**src/rtl/peripheral_hub_pkg.sv**
```systemverilog
// peripheral_hub_pkg
//   Shared constants for the keypad / seven-segment peripheral hub:
//   register word addresses, STATUS and CTRL bit positions, the KEY
//   valid-bit position and the all-segments-off pattern.
package peripheral_hub_pkg;

   // Register word addresses
   localparam int ADDR_KEY    = 0;
   localparam int ADDR_STATUS = 1;
   localparam int ADDR_DSEL   = 2;
   localparam int ADDR_DDATA  = 3;
   localparam int ADDR_DOT    = 4;
   localparam int ADDR_CTRL   = 5;

   // STATUS bit positions
   localparam int STAT_EMPTY     = 0;
   localparam int STAT_FULL      = 1;
   localparam int STAT_OVF       = 2;
   localparam int STAT_IRQ_EN    = 3;
   localparam int STAT_COUNT_LSB = 8;

   // CTRL bit positions
   localparam int CTRL_FLUSH = 0;
   localparam int CTRL_BLANK = 1;

   // KEY read data: set when a code was actually popped
   localparam int KEY_VALID_BIT = 8;

   // Segments are active-low, so all ones turns a digit off
   localparam logic [7:0] SEG_BLANK = 8'hFF;

endpackage

```
**src/rtl/key_fifo.sv**
```systemverilog
// key_fifo
//   Small synchronous FIFO buffering keypad events between CPU polls.
//   Read data is combinational from the head entry; the consumer registers it.
//   Ports:
//     clk, rst       clock, synchronous active-high reset
//     push_i/din_i   write an entry (ignored when full unless popping too)
//     pop_i          drop the head entry (ignored when empty)
//     flush_i        empty the FIFO; overrides push and pop
//     dout_o         head entry
//     empty_o/full_o occupancy flags
//     count_o        number of entries, one bit wider than the pointers
module key_fifo #(
   parameter int DEPTH = 8,
   parameter int WIDTH = 4
) (
   input  logic                       clk,
   input  logic                       rst,
   input  logic                       push_i,
   input  logic                       pop_i,
   input  logic                       flush_i,
   input  logic [WIDTH-1:0]           din_i,
   output logic [WIDTH-1:0]           dout_o,
   output logic                       empty_o,
   output logic                       full_o,
   output logic [$clog2(DEPTH):0]     count_o
);

   localparam int AW = $clog2(DEPTH);

   logic [WIDTH-1:0] mem_q [DEPTH];
   logic [AW-1:0]    wr_ptr_q;
   logic [AW-1:0]    rd_ptr_q;
   logic [AW:0]      count_q;
   logic             do_push;
   logic             do_pop;

   assign empty_o = (count_q == '0);
   assign full_o  = (count_q == (AW+1)'(DEPTH));
   assign count_o = count_q;
   assign dout_o  = mem_q[rd_ptr_q];

   // A pop frees a slot in the same cycle, so a full FIFO still accepts
   // a simultaneous push. Flush discards everything, including this cycle.
   assign do_pop  = pop_i & ~empty_o & ~flush_i;
   assign do_push = push_i & ~flush_i & (~full_o | do_pop);

   always_ff @(posedge clk) begin
      if (do_push) begin
         mem_q[wr_ptr_q] <= din_i;
      end
   end

   always_ff @(posedge clk) begin
      if (rst || flush_i) begin
         wr_ptr_q <= '0;
         rd_ptr_q <= '0;
         count_q  <= '0;
      end else begin
         if (do_push) wr_ptr_q <= wr_ptr_q + 1'b1;
         if (do_pop)  rd_ptr_q <= rd_ptr_q + 1'b1;
         count_q <= count_q + {{AW{1'b0}}, do_push} - {{AW{1'b0}}, do_pop};
      end
   end

endmodule

```
**src/rtl/peripheral_hub.sv**
```systemverilog
// peripheral_hub
//   Memory-mapped bridge between the CPU data bus, the keypad scanner and a
//   multi-digit seven-segment display. Reads are registered (one cycle).
//   Optional feature macro: PERIPH_IRQ_EN adds the irq output and the
//   STATUS irq_enable bit.
//   Ports:
//     clk, rst              clock, synchronous active-high reset
//     address, din          bus word address and write data
//     writeEnable           one-cycle write strobe
//     readEnable            one-cycle read strobe
//     dout                  registered read data, 0 when no read pending
//     key_valid, key_code   keypad event pulse and code
//     segs                  digit i on [8i+7:8i], active-low
//     dot                   decimal point, active-high
//     irq                   (PERIPH_IRQ_EN only) key available interrupt
module peripheral_hub
   import peripheral_hub_pkg::*;
#(
   parameter int DATA_W     = 32,
   parameter int ADDR_W     = 3,
   parameter int N_DIGITS   = 11,
   parameter int FIFO_DEPTH = 8
) (
   input  logic                  clk,
   input  logic                  rst,
   input  logic [ADDR_W-1:0]     address,
   input  logic [DATA_W-1:0]     din,
   input  logic                  writeEnable,
   input  logic                  readEnable,
   output logic [DATA_W-1:0]     dout,
   input  logic                  key_valid,
   input  logic [3:0]            key_code,
   output logic [8*N_DIGITS-1:0] segs,
   output logic                  dot
`ifdef PERIPH_IRQ_EN
   ,
   output logic                  irq
`endif
);

   localparam int CNT_W  = $clog2(FIFO_DEPTH) + 1;
   localparam int DSEL_W = (N_DIGITS > 1) ? $clog2(N_DIGITS) : 1;

   logic [DATA_W-1:0]     dout_q;
   logic [DATA_W-1:0]     rdata_d;
   logic                  ovf_q;
   logic [DSEL_W-1:0]     dsel_q;
   logic                  dot_q;
   logic                  blank_q;
   logic                  irq_en;
   logic [8*N_DIGITS-1:0] digits_flat;

   logic                  fifo_empty;
   logic                  fifo_full;
   logic [CNT_W-1:0]      fifo_count;
   logic [3:0]            fifo_dout;

   // Address decode and strobes
   logic sel_key, sel_status, sel_dsel, sel_ddata, sel_dot, sel_ctrl;
   assign sel_key    = (address == ADDR_W'(ADDR_KEY));
   assign sel_status = (address == ADDR_W'(ADDR_STATUS));
   assign sel_dsel   = (address == ADDR_W'(ADDR_DSEL));
   assign sel_ddata  = (address == ADDR_W'(ADDR_DDATA));
   assign sel_dot    = (address == ADDR_W'(ADDR_DOT));
   assign sel_ctrl   = (address == ADDR_W'(ADDR_CTRL));

   logic wr_status, wr_dsel, wr_ddata, wr_dot, wr_ctrl, key_pop, flush;
   assign wr_status = writeEnable & sel_status;
   assign wr_dsel   = writeEnable & sel_dsel;
   assign wr_ddata  = writeEnable & sel_ddata;
   assign wr_dot    = writeEnable & sel_dot;
   assign wr_ctrl   = writeEnable & sel_ctrl;
   assign key_pop   = readEnable & sel_key & ~fifo_empty;
   assign flush     = wr_ctrl & din[CTRL_FLUSH];

   // A push is only lost when nothing frees a slot this cycle; a flush
   // drops the event deliberately and is not an overflow.
   logic ovf_set;
   assign ovf_set = key_valid & fifo_full & ~key_pop & ~flush;

   key_fifo #(
      .DEPTH (FIFO_DEPTH),
      .WIDTH (4)
   ) u_key_fifo (
      .clk     (clk),
      .rst     (rst),
      .push_i  (key_valid),
      .pop_i   (key_pop),
      .flush_i (flush),
      .din_i   (key_code),
      .dout_o  (fifo_dout),
      .empty_o (fifo_empty),
      .full_o  (fifo_full),
      .count_o (fifo_count)
   );

   // Digit registers, one per display position
   genvar gi;
   generate
      for (gi = 0; gi < N_DIGITS; gi++) begin : g_digit
         logic [7:0] digit_q;
         always_ff @(posedge clk) begin
            if (rst) begin
               digit_q <= SEG_BLANK;
            end else if (wr_ddata && dsel_q == DSEL_W'(gi)) begin
               digit_q <= din[7:0];
            end
         end
         assign digits_flat[8*gi +: 8] = digit_q;
         assign segs[8*gi +: 8]        = blank_q ? SEG_BLANK : digit_q;
      end
   endgenerate

`ifdef PERIPH_IRQ_EN
   logic irq_en_q;
   logic irq_q;
   always_ff @(posedge clk) begin
      if (rst) begin
         irq_en_q <= 1'b0;
         irq_q    <= 1'b0;
      end else begin
         if (wr_status) irq_en_q <= din[STAT_IRQ_EN];
         irq_q <= irq_en_q & ~fifo_empty;
      end
   end
   assign irq_en = irq_en_q;
   assign irq    = irq_q;
`else
   assign irq_en = 1'b0;
`endif

   // Read mux: samples state before any same-cycle write takes effect
   always_comb begin
      rdata_d = '0;
      if (sel_key) begin
         if (!fifo_empty) begin
            rdata_d[KEY_VALID_BIT] = 1'b1;
            rdata_d[3:0]           = fifo_dout;
         end
      end else if (sel_status) begin
         rdata_d[STAT_EMPTY]                  = fifo_empty;
         rdata_d[STAT_FULL]                   = fifo_full;
         rdata_d[STAT_OVF]                    = ovf_q;
         rdata_d[STAT_IRQ_EN]                 = irq_en;
         rdata_d[STAT_COUNT_LSB +: CNT_W]     = fifo_count;
      end else if (sel_dsel) begin
         rdata_d[DSEL_W-1:0] = dsel_q;
      end else if (sel_ddata) begin
         rdata_d[7:0] = digits_flat[{dsel_q, 3'b000} +: 8];
      end else if (sel_dot) begin
         rdata_d[0] = dot_q;
      end else if (sel_ctrl) begin
         rdata_d[CTRL_BLANK] = blank_q;
      end
   end

   always_ff @(posedge clk) begin
      if (rst) begin
         dout_q  <= '0;
         ovf_q   <= 1'b0;
         dsel_q  <= '0;
         dot_q   <= 1'b0;
         blank_q <= 1'b0;
      end else begin
         dout_q <= readEnable ? rdata_d : '0;

         // A lost event in the same cycle as a clear is still reported
         if (ovf_set) begin
            ovf_q <= 1'b1;
         end else if (wr_status && din[STAT_OVF]) begin
            ovf_q <= 1'b0;
         end

         if (wr_dsel) begin
            dsel_q <= (din >= DATA_W'(N_DIGITS)) ? '0 : din[DSEL_W-1:0];
         end else if (wr_ddata) begin
            dsel_q <= (dsel_q == DSEL_W'(N_DIGITS - 1)) ? '0 : dsel_q + 1'b1;
         end

         if (wr_dot)  dot_q   <= din[0];
         if (wr_ctrl) blank_q <= din[CTRL_BLANK];
      end
   end

   assign dout = dout_q;
   assign dot  = dot_q;

endmodule

```
**config.mk**
```make
export PLATFORM = ihp-sg13g2
export DESIGN_NAME = peripheral_hub
export DESIGN_NICKNAME = d
export VERILOG_FILES = /design/src/rtl/peripheral_hub_pkg.sv /design/src/rtl/key_fifo.sv /design/src/rtl/peripheral_hub.sv
export SDC_FILE = /design/constraint.sdc
export NUM_CORES = 1
export LEC_CHECK = 0
export ABC_CLOCK_PERIOD_IN_PS = 2070
export BUFFER_PORTS_ARGS = -buffer_cell sg13g2_buf_4
export CAP_MARGIN = 20
export CORE_ASPECT_RATIO = 0.6
export CORE_UTILIZATION = 55
export CTS_CLUSTER_DIAMETER = 80
export DETAILED_ROUTE_END_ITERATION = 6
export PLACE_DENSITY_LB_ADDON = 0.12
export SLEW_MARGIN = 30
export SYNTH_ARGS = -nofsm -noshare
export SYNTH_HDL_FRONTEND = slang
export SYNTH_SLANG_ARGS = --single-unit
```
**constraint.sdc**
```tcl
create_clock -name clk -period 2.07 [get_ports clk]
set_input_delay 0 -clock clk [delete_from_list [all_inputs] [get_ports clk]]
set_output_delay 0 -clock clk [all_outputs]
set_load 0.005 [all_outputs]
```
==> metrics, run 1 <==
status finished, violations left; violated checks max-fanout violations; hpwl dp 26.4 mm; post-synthesis compound-gate area fraction 4.35%; Power, Total 0.00776 W; via/cell ratio 5.55; synthesized cell area 15500 sq um; slew margin rel. 82.3%; CTS tree built; nature of the critical path endpoint flop; number of diodes 0; Simple-Gate Fraction of Synth Area 19.7%; grt total ovfl 0; largest family of logic cells by synthesized area multiplexers; Final Net Count 1219; average size of a mapped cell 18.8 sq um; Max-Cap Viols 0; max-fanout violation count 1; CTS resizes 0; largest net degree at the start of global routing 17; Num Clock Sinks 152; final setup vio count 0; die width 252 um; LEAKAGE 620 nW; top cells by area, synth dfrbpq_1, mux2_1, or2_1, mux4_1, buf_1; Initial DRC Count 307; final core utilization 73.1%; type of the worst setup path input pin to flop; Root Buffer Master buf_8; CTS H-tree depth 5; Synth cell types 38; cts hold-fix bufs 23; top-count cell post-synth or2_1; Max Fclk 564 MHz; ANT nets after route 0; DIE AREA 41600 sq um; worst path required time 2300 ps; Metal3 WL post-DR 17.9 mm; core area 27800 sq um; initial core utilization 55.8%; Final min period 1770 ps; Period Utilization, post-route 85.7%; Post-CTS Setup Bufs 0; total track usage 11.0%; # rows 34; Yosys top cell area share 48.0%; clock buffer depth 3; Metal2 wire length 15.8 mm; WL Metal4 504 um; Hold Fails Final Rpt 0; CP startpoint kind input pin; RSZ-0062 raised after global routing no; Post-Synthesis Cells 824; post-synthesis mux area share 21.1%; fin. max-slew vios 0; layout cell share with drive strength beyond 1 17.3%; final WL 34.2 mm; I/O pin count 165; WP data arrival 2010 ps; port bufs 144; clock skew 7.00 ps; GPL Wtd Cong 0.594; FILL cells 1225; Synthesis Warnings 1; Setup WS post-layout 297 ps; Setup TNS 0 ps; xor and xnor area share after synthesis 0.374%; Worst-Skew Late Latency 370 ps; Synth Flop Type dfrbpq_1; critical path fanouts, max 7; synthesis-to-finish area growth 31.1%; DR pass1 iterations 4; DRC violations left 0; Power per Cell Area 381 nW/um^2; Die H 165 um; FF+latch count, synth 152; worst hold-check path type input pin to flop; sequential-to-total area share from yosys stat 48.0%; vias in the first global route 7065; drt wl/cell 28.9 um; global-route wire length before repair 51.3 mm; total CTS buffers 49; dominant cell type by area after synthesis dfrbpq_1; Slew @ Worst Pin 443 ps; worst vdd ir 4.98 mV; via count 6553; leading cell types by count after synthesis or2_1, dfrbpq_1, mux2_1, buf_1, buf_2; TAP cells 0; initial antenna violation count 0; Clock Pin Slew Worst Setup and Hold Paths 30 ps; dpl ws 530 ps
sequential cells by signal (all words and copies together), names as in the netlist, 3 cells and up, named ones only:
name / count
dout: 12
dsel_q: 4
g_digit.digit_q: 88
u_key_fifo.count_o: 4
u_key_fifo.mem_q: 32
u_key_fifo.rd_ptr_q: 3
u_key_fifo.wr_ptr_q: 3
power breakdown:
group	internal (W)	total (W)	switching, W
Sequential	0.00391	0.00396	0.0000535
Combinational	0.000235	0.000451	0.000217
Clock	0.00230	0.00334	0.00104
metrics by stage:
step	std cells	hold slack, ps	area, sq um
after global placement	1101	185	18400
after global routing	1181	70.3	20300
final	1181	41.9	20300
after detailed placement	1101	187	18400
after floorplan	994	155	16800
after CTS	1181	30.3	20300
worst max-delay path, cell delays in order:
cell	delay [ps]
dlygate4sd3_1	360
buf_4	100
buf_1	150
nor4_1	140
nand4_1	230
nor4_1	360
a221oi_1	130
dlygate4sd3_1	420
nor3_1	100
routing by layer:
| layer | track usage, % | vias to the layer above | part of all wire, % |
|---|---|---|---|
| Metal2 | 23.4 | 2971 | 46 |
| Metal5 | 0 | - | 0.0088 |
| Metal1 | - | 3486 | - |
| Metal4 | 0 | 2 | 1.5 |
| Metal3 | 20.6 | 94 | 52 |
area by class of cell:
class,instances,area [sq um],area share [%]
tie,172,1250,6.14
sequential,152,7450,36.6
clock buffer,49,1500,7.40
multi-input combinational,552,7060,34.7
inverter,10,54.4,0.268
timing repair buffer,238,2980,14.7
clock inverter,8,43.5,0.214
cells in the final DEF, fill, tap and decap left out, types with 20 or more instances in the layout:
master	synthesis	layout
a21oi_1	25	25
buf_1	69	70
buf_4	2	144
buf_8	3	33
dfrbpq_1	152	152
dlygate4sd3_1	0	23
mux2_1	130	130
mux4_1	24	24
nand2_1	24	24
nand3_1	20	20
nor2_1	21	21
nor2b_1	20	20
or2_1	178	178
tiehi	1	152
tielo	1	20
logic make-up (layout without fill, tap and decap cells):
logic type,count (synthesis),count (layout)
and+or+nand+nor,328,328
muxes,154,154
DFF,152,152
buffers and inverters,118,305
AOI/OAI and AO/OA,66,66
xor gates and xnor gates,4,4
other,2,172
worst paths after layout:
check                                            start                endpoint  slack [ps]  depth (start not counted)
worst max-delay path                        address[0]               dsel_q[1]         300                          9
worst min-delay path                           din[23]               dsel_q[3]          40                          6
worst max register to register               dsel_q[1]               dsel_q[1]         330                          7
worst min register to register  u_key_fifo.mem_q[7][0]  u_key_fifo.mem_q[7][0]         320                          1
No activity file was read; power rests on OpenSTA's default activity.
==> inputs of run 2 (changes only) <==
ABC_AREA = 1   (was unset)
SETUP_SLACK_MARGIN = 0.2   (was unset)
==> run 2 against run 1 <==
  * The run still ends with max-fanout violations unresolved
  * Area after synthesis decreased by 4.8%
  * Die area decreased by 4.0%
  * Wire length increased by 7.5%
  * Core utilization increased by 2.1 points
  * Sequential cell count unchanged
  * Hold slack got worse by 28 ps
  * Clock skew decreased by 1.4 ps
  * Sequential share of layout area increased by 0.99 points
  * Final area decreased by 2.6%
  * Non-clock buffer count increased by 11
  * Power increased by 5.2%
  * Critical path type unchanged
==> metrics, run 2 <==
status finished, violations left; violated checks max-fanout violations; Hold Fails Final Rpt 0 (unchanged); total CTS buffers 49 (unchanged); Largest Register g_digit.digit_q; number of flip-flops in the largest register 88 (unchanged); crit path from address[1]; initial antenna violation count 0 (unchanged); average size of a mapped cell 14.4 sq um (-24%); worst hold-check path type input pin to flop; Num Clock Sinks 152 (unchanged); total track usage 12.1% (+1.1 points); nature of the critical path endpoint flop; synthesis-to-finish area growth 34.1%; layout cell share with drive strength beyond 1 15.8% (-1.4 points); Slowest cell on crit path dlygate4sd3_1; Synthesis Warnings 1 (unchanged); Post-Synthesis Cells 1025 (+24%); critical path cell sequence dlygate4sd3_1, buf_4, inv_2, nor3_1, inv_1, nor2_2, nand4_1, dlygate4sd3_1, a21oi_1, dlygate4sd3_1; initial core utilization 56.1% (+0.28 points); hpwl dp 28.4 mm (+7.6%); CTS tree built; leading cell types by count after synthesis nand2_1, dfrbpq_1, o21ai_1, inv_1, a21oi_1; port bufs 144 (unchanged); Initial DRC Count 458 (+49%); DIE AREA 39900 sq um (-4.0%); I/O pin count 165 (unchanged); Setup TNS 0 ps (unchanged); die width 247 um (-2.1%); FF+latch count, synth 152 (unchanged); share of power burned in registers 50.4% (-0.7 points); FF-to-FF setup slack 440 ps (+110 ps); RSZ-0062 raised after global routing no; most frequent cells in the layout nand2_1, dfrbpq_1, tiehi; DRC violations left 0 (unchanged); LEAKAGE 542 nW (-13%); Yosys top cell area share 50.4% (+2.4 points); max-fanout violation count 1 (unchanged); drt wl/cell 26.0 um (-10%); NetSw 0.00156 W (+19%); critical path fanouts, max 5 (-2); most common cell after layout, fill and taps aside nand2_1; sequential-to-total area share from yosys stat 50.4% (+2.4 points); slew margin rel. 82.2% (-0.094 points); CP startpoint kind input pin; reg2reg start dsel_q[0]; final WL 36.7 mm (+7.5%); ANT nets after route 0 (unchanged); Final min period 1760 ps (-12.3 ps); via count 7883 (+20%); WP data arrival 2010 ps (about the same); synthesized cell area 14800 sq um (-4.8%); Max Fclk 568 MHz (+0.70%); clock skew 5.55 ps (-1.44 ps); global-route wire length before repair 55.7 mm (+8.4%); top-count cell post-synth nand2_1; Comb pwr share 8.6% (+2.8 points); Clock Pin Slew Worst Setup and Hold Paths 30 ps (about the same); worst vdd ir 6.71 mV (+35%); largest net degree at the start of global routing 17 (unchanged); Worst-Skew Late Latency 370 ps (about the same); vias in the first global route 7958 (+13%); Sw Ratio 19.1% (+2.2 points); Synth cell types 31 (-18%); Synth Flop Type dfrbpq_1; clock network power share 41.0% (-2.1 points); dominant cell type by area after synthesis dfrbpq_1; min-delay src readEnable; Internal 0.00660 W (+2.4%); GPL Wtd Cong 0.538 (-9.5%); type of the worst setup path input pin to flop; TAP cells 0 (unchanged); Max-Cap Viols 0 (unchanged); CP peak stage delay 410 ps (about the same); number of diodes 0 (unchanged); fin. max-slew vios 0 (unchanged); DR pass1 iterations 5 (+1); Root Buffer Master buf_8; via/cell ratio 5.57 (+0.47%); grt total ovfl 0 (unchanged); Power per Cell Area 412 nW/um^2 (+8.0%); clock buffer depth 3 (unchanged); CTS H-tree depth 5 (unchanged); final setup vio count 0 (unchanged); worst path required time 2320 ps (+20 ps); Hold WS 13.9 ps (-28.0 ps); Power, Total 0.00816 W (+5.2%); core area 26300 sq um (-5.3%); Slew @ Worst Pin 446 ps (+2.34 ps); # rows 33 (-2.9%); Die H 162 um (-1.9%); Final Net Count 1452 (+19%); Period Utilization, post-route 85.1% (-0.60 points); top cells by area, synth dfrbpq_1, o21ai_1, nand2_1, a21oi_1, inv_1; most frequent CP cell dlygate4sd3_1
## run 2: cell types whose count changed after synthesis, moves of 13 or more
cell / change
o21ai_1: +126
mux2_1: -129
inv_1: +125
buf_2: -17
nor2_1: +18
a22oi_1: +26
a21oi_1: +106
or2_1: -178
nor2b_1: -13
mux4_1: -24
nand2_1: +151
## run 2: worst max-delay path: cells and delay by family
family	cells	cell delay (ps)
AO/OA/AOI/OAI	1	70
buffers and inverters	6	1470
AND/OR/NAND/NOR	3	470
## run 2: power by group through the flow
| stage | combinational [W] | clock [W] | sequential (W) |
|---|---|---|---|
| global route | 0.000783 | 0.00350 | 0.00412 |
| detailed placement | 0.000646 | 0 | 0.00413 |
| CTS | 0.000683 | 0.00334 | 0.00411 |
| floorplan | 0.000484 | 0 | 0.00410 |
| global placement | 0.000626 | 0 | 0.00413 |
| finish | 0.000703 | 0.00335 | 0.00411 |
## run 2: worst paths after layout
path / cells after the start / to
worst max register to register: 8 / g_digit[0].digit_q[6]
worst min-delay path: 4 / dout[7]
worst min register to register: 2 / u_key_fifo.mem_q[7][0]
worst max-delay path: 10 / dsel_q[3]
## run 2: through the flow
step                      setup WS, ps  std cells  instance area, sq um  utilization (%)
after global placement             634       1330                 17800             67.6
final                              309       1414                 19800             75.2
after floorplan                    950       1195                 16000                -
after CTS                          324       1414                 19800             75.1
after detailed placement           534       1330                 17800             67.6
after global routing               262       1414                 19800             75.2
## run 2: final cells by class
type                       instances  area, sq um
tie                              172         1250
clock inverter                     8         43.5
sequential                       152         7450
inverter                         147          822
clock buffer                      49         1500
multi-input combinational        637         5640
timing repair buffer             249         3100
fill                            1220         6540
## run 2: logic make-up after synthesis
logic type,Yosys count,synth area share [%]
AO/OA/AOI/OAI,321,20.4
XOR/XNOR,7,0.688
buffers and inverters,234,11.4
flip-flops,152,50.4
multiplexers,1,0.123
other,2,0.0983
AND/OR/NAND/NOR,308,16.8
## run 2: metal layers
layer	part of all wire [%]	vias to the layer above	routed length (um)	GRT usage (%)
Metal3	50	252	18500	21.7
Metal5	0.35	-	128	0
Metal2	46	3553	16800	27.1
Metal1	-	4066	-	-
Metal4	3.7	12	1350	0.112
## run 2: timing repair
| item | 4_1_cts | 5_1_grt |
|---|---|---|
| hold endpoints to repair | 73 | 0 |
| resized for setup | 0 | 2 |
| setup buffers | 0 | 0 |
| hold buffers | 27 | 0 |
| setup endpoints to repair | 0 | 1 |
